===== src/rtl/word_packer_if.sv =====
// word_packer_if: stream bundle around the word packer.
//   cmd_*  : command channel (word count + start, idle indication back)
//   in*    : narrow element stream into the packer (isReady/canReceive)
//   out*   : 64-bit packed word stream out of the packer, with isLast
// Modport slave is the packer's view, modport master is the driver's view.
interface word_packer_if #(
    parameter int ELEM_W = 16,
    parameter int CNT_W  = 16
);
    logic [CNT_W-1:0]  cmd_numWords;
    logic              cmd_start;
    logic              cmd_canReceive;
    logic [ELEM_W-1:0] in;
    logic              in_isReady;
    logic              in_canReceive;
    logic [63:0]       out;
    logic              out_isReady;
    logic              out_canReceive;
    logic              out_isLast;

    modport slave (
        input  cmd_numWords, cmd_start, in, in_isReady, out_canReceive,
        output cmd_canReceive, in_canReceive, out, out_isReady, out_isLast
    );

    modport master (
        output cmd_numWords, cmd_start, in, in_isReady, out_canReceive,
        input  cmd_canReceive, in_canReceive, out, out_isReady, out_isLast
    );
endinterface


===== src/rtl/word_packer.sv =====
// word_packer: gathers ELEM_W-bit elements LSB-first into 64-bit words and
// emits a counted burst of words, flagging the final one with out_isLast.
// Ports:
//   clk  - rising-edge clock
//   rst  - asynchronous active-low reset
//   bus  - word_packer_if.slave: command, element input and word output
//          streams (see interface for signal list)
module word_packer #(
    parameter int ELEM_W = 16,
    parameter int CNT_W  = 16
) (
    input  logic          clk,
    input  logic          rst,
    word_packer_if.slave  bus
);
    localparam int K    = 64 / ELEM_W;
    localparam int FC_W = (K > 1) ? $clog2(K) : 1;
    localparam logic [FC_W-1:0] LAST_SLOT = FC_W'(K - 1);

    typedef enum logic [1:0] {
        IDLE  = 2'd0,
        FILL  = 2'd1,
        DRAIN = 2'd2
    } state_t;

    state_t            state_q, state_d;
    logic [FC_W-1:0]   fill_cnt;
    logic [CNT_W-1:0]  words_left;
    logic [63:0]       fill_p0;
    logic [63:0]       fill_nxt;
    logic [63:0]       word_p1;
    logic              vld_p1;
    logic              last_p1;

    logic              in_open;
    logic              in_acc;
    logic              word_done;
    logic              xfer;
    logic              cmd_acc;

    // Handshake decode. The K-th element may only enter when the output
    // register is free or emptying this very cycle, so nothing is overwritten.
    always_comb begin
        in_open   = (state_q == FILL) &&
                    ((fill_cnt != LAST_SLOT) || !vld_p1 || bus.out_canReceive);
        in_acc    = in_open && bus.in_isReady;
        word_done = in_acc && (fill_cnt == LAST_SLOT);
        xfer      = vld_p1 && bus.out_canReceive;
        cmd_acc   = (state_q == IDLE) && !vld_p1 && bus.cmd_start &&
                    (bus.cmd_numWords != '0);
    end

    // Fill buffer with the current element merged into its slot; this is
    // also the completed word when the last slot is being written.
    always_comb begin
        fill_nxt = fill_p0;
        for (int i = 0; i < K; i++) begin
            if (fill_cnt == FC_W'(i)) begin
                fill_nxt[i*ELEM_W +: ELEM_W] = bus.in;
            end
        end
    end

    // Next-state logic. Non-final words keep the FSM in FILL so the stream
    // runs bubble-free; only the final word parks it in DRAIN.
    always_comb begin
        state_d = state_q;
        unique case (state_q)
            IDLE:    if (cmd_acc) state_d = FILL;
            FILL:    if (word_done && (words_left == CNT_W'(1))) state_d = DRAIN;
            DRAIN:   if (xfer) state_d = IDLE;
            default: state_d = IDLE;
        endcase
    end

    always_ff @(posedge clk or negedge rst) begin
        if (!rst) begin
            state_q <= IDLE;
        end else begin
            state_q <= state_d;
        end
    end

    // Stage p0: element accumulation and counters
    always_ff @(posedge clk or negedge rst) begin
        if (!rst) begin
            fill_cnt   <= '0;
            words_left <= '0;
            fill_p0    <= '0;
        end else begin
            if (cmd_acc) begin
                fill_cnt   <= '0;
                words_left <= bus.cmd_numWords;
            end else begin
                if (in_acc) begin
                    fill_cnt <= word_done ? '0 : fill_cnt + FC_W'(1);
                end
                if (word_done && (words_left != '0)) begin
                    words_left <= words_left - CNT_W'(1);
                end
            end
            if (in_acc) begin
                fill_p0 <= fill_nxt;
            end
        end
    end

    // Stage p1: output word register; zeroed on transfer so out reads 0
    // whenever nothing is presented.
    always_ff @(posedge clk or negedge rst) begin
        if (!rst) begin
            word_p1 <= '0;
            vld_p1  <= 1'b0;
            last_p1 <= 1'b0;
        end else if (word_done) begin
            word_p1 <= fill_nxt;
            vld_p1  <= 1'b1;
            last_p1 <= (words_left == CNT_W'(1));
        end else if (xfer) begin
            word_p1 <= '0;
            vld_p1  <= 1'b0;
            last_p1 <= 1'b0;
        end
    end

    assign bus.cmd_canReceive = (state_q == IDLE) && !vld_p1;
    assign bus.in_canReceive  = in_open;
    assign bus.out            = word_p1;
    assign bus.out_isReady    = vld_p1;
    assign bus.out_isLast     = vld_p1 && last_p1;

endmodule


===== src/flat_wrapper.sv =====
// flat-port wrapper written by rule: the top's interface ports become plain ports
module word_packer_flat 
#(
    parameter int ELEM_W = 16,
    parameter int CNT_W  = 16
)
  (clk, rst, bus_cmd_numWords, bus_cmd_start, bus_in, bus_in_isReady, bus_out_canReceive, bus_cmd_canReceive, bus_in_canReceive, bus_out, bus_out_isReady, bus_out_isLast);
  word_packer_if #(.ELEM_W(ELEM_W), .CNT_W(CNT_W)) bus_i ();
  input  logic clk;
  input  logic rst;
  input wire logic [$bits(bus_i.cmd_numWords)-1:0] bus_cmd_numWords;
  input wire logic [$bits(bus_i.cmd_start)-1:0] bus_cmd_start;
  input wire logic [$bits(bus_i.in)-1:0] bus_in;
  input wire logic [$bits(bus_i.in_isReady)-1:0] bus_in_isReady;
  input wire logic [$bits(bus_i.out_canReceive)-1:0] bus_out_canReceive;
  output wire logic [$bits(bus_i.cmd_canReceive)-1:0] bus_cmd_canReceive;
  output wire logic [$bits(bus_i.in_canReceive)-1:0] bus_in_canReceive;
  output wire logic [$bits(bus_i.out)-1:0] bus_out;
  output wire logic [$bits(bus_i.out_isReady)-1:0] bus_out_isReady;
  output wire logic [$bits(bus_i.out_isLast)-1:0] bus_out_isLast;
  assign bus_i.cmd_numWords = bus_cmd_numWords;
  assign bus_i.cmd_start = bus_cmd_start;
  assign bus_i.in = bus_in;
  assign bus_i.in_isReady = bus_in_isReady;
  assign bus_i.out_canReceive = bus_out_canReceive;
  assign bus_cmd_canReceive = bus_i.cmd_canReceive;
  assign bus_in_canReceive = bus_i.in_canReceive;
  assign bus_out = bus_i.out;
  assign bus_out_isReady = bus_i.out_isReady;
  assign bus_out_isLast = bus_i.out_isLast;
  word_packer #(.ELEM_W(ELEM_W), .CNT_W(CNT_W)) u_core (.clk(clk), .rst(rst), .bus(bus_i));
endmodule

===== config.mk =====
export PLATFORM = ihp-sg13g2
export DESIGN_NAME = word_packer_flat
export DESIGN_NICKNAME = d
export VERILOG_FILES = /design/src/rtl/word_packer_if.sv /design/src/rtl/word_packer.sv /design/src/flat_wrapper.sv
export SDC_FILE = /design/constraint.sdc
export NUM_CORES = 1
export LEC_CHECK = 0
export BUFFER_PORTS_ARGS = -buffer_cell sg13g2_buf_2
export CAP_MARGIN = 20
export CORE_MARGIN = 25
export CORE_UTILIZATION = 25
export CTS_CLUSTER_DIAMETER = 200
export CTS_CLUSTER_SIZE = 5
export DETAILED_ROUTE_END_ITERATION = 12
export PLACE_DENSITY = 0.47
export SYNTH_ARGS = -nofsm -noshare
export SYNTH_HDL_FRONTEND = slang
export SYNTH_SLANG_ARGS = --single-unit

===== constraint.sdc =====
create_clock -name clk -period 1.8 [get_ports clk]
set_input_delay 0.36 -clock clk [delete_from_list [all_inputs] [get_ports clk]]
set_output_delay 0.36 -clock clk [all_outputs]
set_load 0.01 [all_outputs]

==> flow_summary_export.csv <==
group,metric,value,unit
sta,fmax,0.6906,GHz
setup_path,crit_path_cell_trace,"nor2b_1 -> nor3_2 -> a21oi_1 -> buf_1 -> buf_1 -> a22oi_1 -> inv_1",
layout,final_common_cell,"dfrbpq_1",
clock_tree,h-tree-depth,5,
min_path,whs_path_depth,3,
global_routing,grt_pass1_wl,33.39,mm
placed_design,gp_congestion,0.5163,
sta,fin_crit,1.448,ns
synthesis,syn-cell-area,9972,µm²
power,p_int,9.547,mW
synthesis,synth_cell_types,35,
clock_tree,holdBufCountCts,0,
synthesis,yosysWarnings,1,
clock_tree,cts_buffers,49,
layout,n_antenna_cell,0,
sta,drv_fanout,1,
layout,final_layout_size_suffix_gt1_frac,0.2765,
clock_tree,postCtsSetupBuffers,0,
clock_tree,insertion_delay,0.37,ns
setup_path,worstPathArrival,1.69,ns
synthesis,syn_nets,493,
sta,slew_headroom,0.8528,
sta,setup_violations,0,
sta,hold_ws,0.1647,ns
min_path,hp-start,"bus_cmd_numWords[9]",
routing,via_per_inst,6.101,
run,cap_violations,0,
synthesis,synthTopCellsByArea,"dfrbpq_1 66%, mux2_1 8.7%, a22oi_1 7.4%",
setup_path,reg2reg_to,"u_core.bus.out[8]",
setup_path,required,2.04,ns
layout,final_cell_mix,"134 x dfrbpq_1, 113 x buf_2, 77 x inv_1, 68 x a22oi_1",
power,power_frac_comb,0.171,
power,sequentialPowerShare,0.522,
layout,fillers,2520,
global_routing,antenna_found_initial,0,
setup_path,r2r_setup_slack,0.35,ns
min_path,hold_path.class,"in2reg",
floorplanning,std_cell_rows,52,
synthesis,synth_top_area_share,0.6585,
placed_design,placed_area,11170,µm²
routing,num_vias,3972,
sta,min_period_over_period,0.8044,
floorplanning,dieWidth,249.7,µm
global_routing,track_usage,0.04796,
setup_path,cp-start-kind,"register",
layout,syn_to_final_growth,27.42,%
floorplanning,fp.coreArea,39150,µm²
setup_path,slowest_delay,0.25,ns
clock_tree,cts_resized,0,
sta,skew,0.006825,ns
synthesis,yosysTopAreaCell,"dfrbpq_1",
global_routing,grt_max_degree,17,
layout,nNetsFinal,684,
routing,drt-total-wl,22.32,mm
setup_path,rr_worst_depth,7,
routing,ant_nets,0,
synthesis,ys_ff_latch,134,
sta,fin_tns_setup,0,ns
clock_tree,clk_pin_slew,0.03,ns
setup_path,crit_path_end_kind,"register",
routing,firstDrtPassIters,4,
placed_design,port_buffers,104,
setup_path,slowest_stage,"dfrbpq_1",
clock_tree,cts_buffer_depth,3,
power,clockPowerShare,0.307,
power,p_leak,1740,nW
floorplanning,initial_core_util,0.2547,
power,switchingPower,2.627,mW
layout,final_cell_area,12710,µm²
outcome,outcome,"finished with violations",
clock_tree,cts_tree,"done",
setup_path,r2r-start,"u_core.bus.out_isReady",
global_routing,grt_pass1_vias,4464,
min_path,holdPathEnd,"u_core.words_left[9]",
setup_path,critPathBufInv,3,
power,switching_share,0.2157,
setup_path,path_common_cell,"buf_1",
sta,hold_violations,0,
layout,multi_input_area,2807,µm²
power,pwr_density_cell,958.2,nW/µm²
clock_tree,cts_sinks,134,
power,power.total,12.18,mW
setup_path,crit_fanout,8,
sta,worst_pin_slew,0.3690,ns
setup_path,critical-path-top-delay-family,"buffers and inverters",
sta,rsz0062_at_grt,"no",
synthesis,yosysSeqAreaShare,0.6585,
global_routing,overflow,0,
sta,maxSlewViolCount,0,
floorplanning,dieArea,62360,µm²
floorplanning,nWellTaps,0,
setup_path,path_class,"reg2reg",
routing,detail_route.wl_per_cell,34.29,µm
placed_design,hpwl,17.32,mm
synthesis,avgSynthCellArea,21.87,µm²
synthesis,synthFlopType,"dfrbpq_1",
floorplanning,ios,105,
routing,drtIter0Drc,137,
clock_tree,root_buffer,"buf_8",
floorplanning,die_h,249.7,µm
synthesis,post_synth_inst_count,456,
routing,drc,0,
layout,seqCellArea,6565,µm²
outcome,violations,"fanout limit",
power,ir_worst_vdd,0.009229,V
## cell usage after synthesis, types with 3 or more instances
cell	instances
a21oi_1	10
nand2_1	9
nor2_1	11
mux2_2	6
or3_1	3
a22oi_1	68
nand4_1	5
o21ai_1	14
nor3_1	6
nor4_1	9
dfrbpq_1	134
buf_2	4
or2_1	5
xnor2_1	4
mux2_1	48
nand3_1	5
inv_1	71
nor2b_1	3
buf_1	16
nand2b_1	3
## metrics by stage
| step | worst slack [ns] | instances | util |
|---|---|---|---|
| final | 0.3520 | 651 | 0.3245 |
| after global routing | 0.1474 | 651 | 0.3245 |
| after CTS | 0.2722 | 651 | 0.3245 |
| after detailed placement | 0.1443 | 596 | 0.2853 |
| after global placement | 0.1784 | 596 | 0.2853 |
| after floorplan | 0.5259 | 456 | - |
## power by group through the flow
stage          registers [mW]  logic, mW  clock network, mW
6_report                 6.36       2.08               3.73
3_5_place_dp             6.41       2.14                  0
3_3_place_gp             6.39       2.10                  0
2_1_floorplan            6.34       1.16                  0
5_1_grt                  6.48       2.34               3.93
4_1_cts                  6.38       2.14               3.78
## flip-flops by register name, summed over array words and instances, names as in the netlist
name                    flops
u_core.state_q              2
u_core.fill_cnt             2
u_core.fill_p0             48
u_core.bus.out             64
u_core.last_p1              1
u_core.bus.out_isReady      1
u_core.words_left          16
## worst max-delay path by stage
stage	startpoint	to	slack (ns)	depth (start not counted)
after floorplan	bus_out_canReceive	u_core.fill_p0[10]	0.53	6
after global placement	bus_out_canReceive	u_core.bus.out[8]	0.18	8
after detailed placement	bus_out_canReceive	u_core.bus.out[9]	0.14	8
after CTS	u_core.bus.out_isReady	u_core.bus.out[9]	0.27	7
after global routing	u_core.bus.out_isReady	u_core.bus.out[8]	0.15	7
final	u_core.bus.out_isReady	u_core.bus.out[8]	0.35	7
## cell type report
cell class	count	area share
Clock buffer	49	0.1184
Clock inverter	6	0.002570
Inverter	71	0.03042
Multi-Input combinational cell	228	0.2209
Sequential cell	134	0.5166
Timing Repair Buffer	163	0.1111
## tightest hold or removal path: cells and delay by family
family          cells  cell delay, ns
buf+inv             1            0.06
compound gates      1            0.04
simple gates        1            0.03
## cells by family (layout without fill, tap and decap cells)
group                     Yosys count  after routing  share of synthesized area
and+or+nand+nor                    73             73                    0.07334
muxes                              54             54                    0.09937
buffers and inverters              94            289                    0.06024
xor gates and xnor gates            5              5                   0.007280
DFF                               134            134                     0.6585
AOI/OAI and AO/OA                  96             96                     0.1013
## layer usage
layer / vias up / wire, µm / GRT usage
Metal1: 2096 / - / -
Metal2: 1861 / 11670 / 0.1090
Metal3: 15 / 10590 / 0.08498
Metal4: 0 / 60 / 0
Metal5: - / 0 / 0
Note: power is estimated with default switching activity, not from simulation.
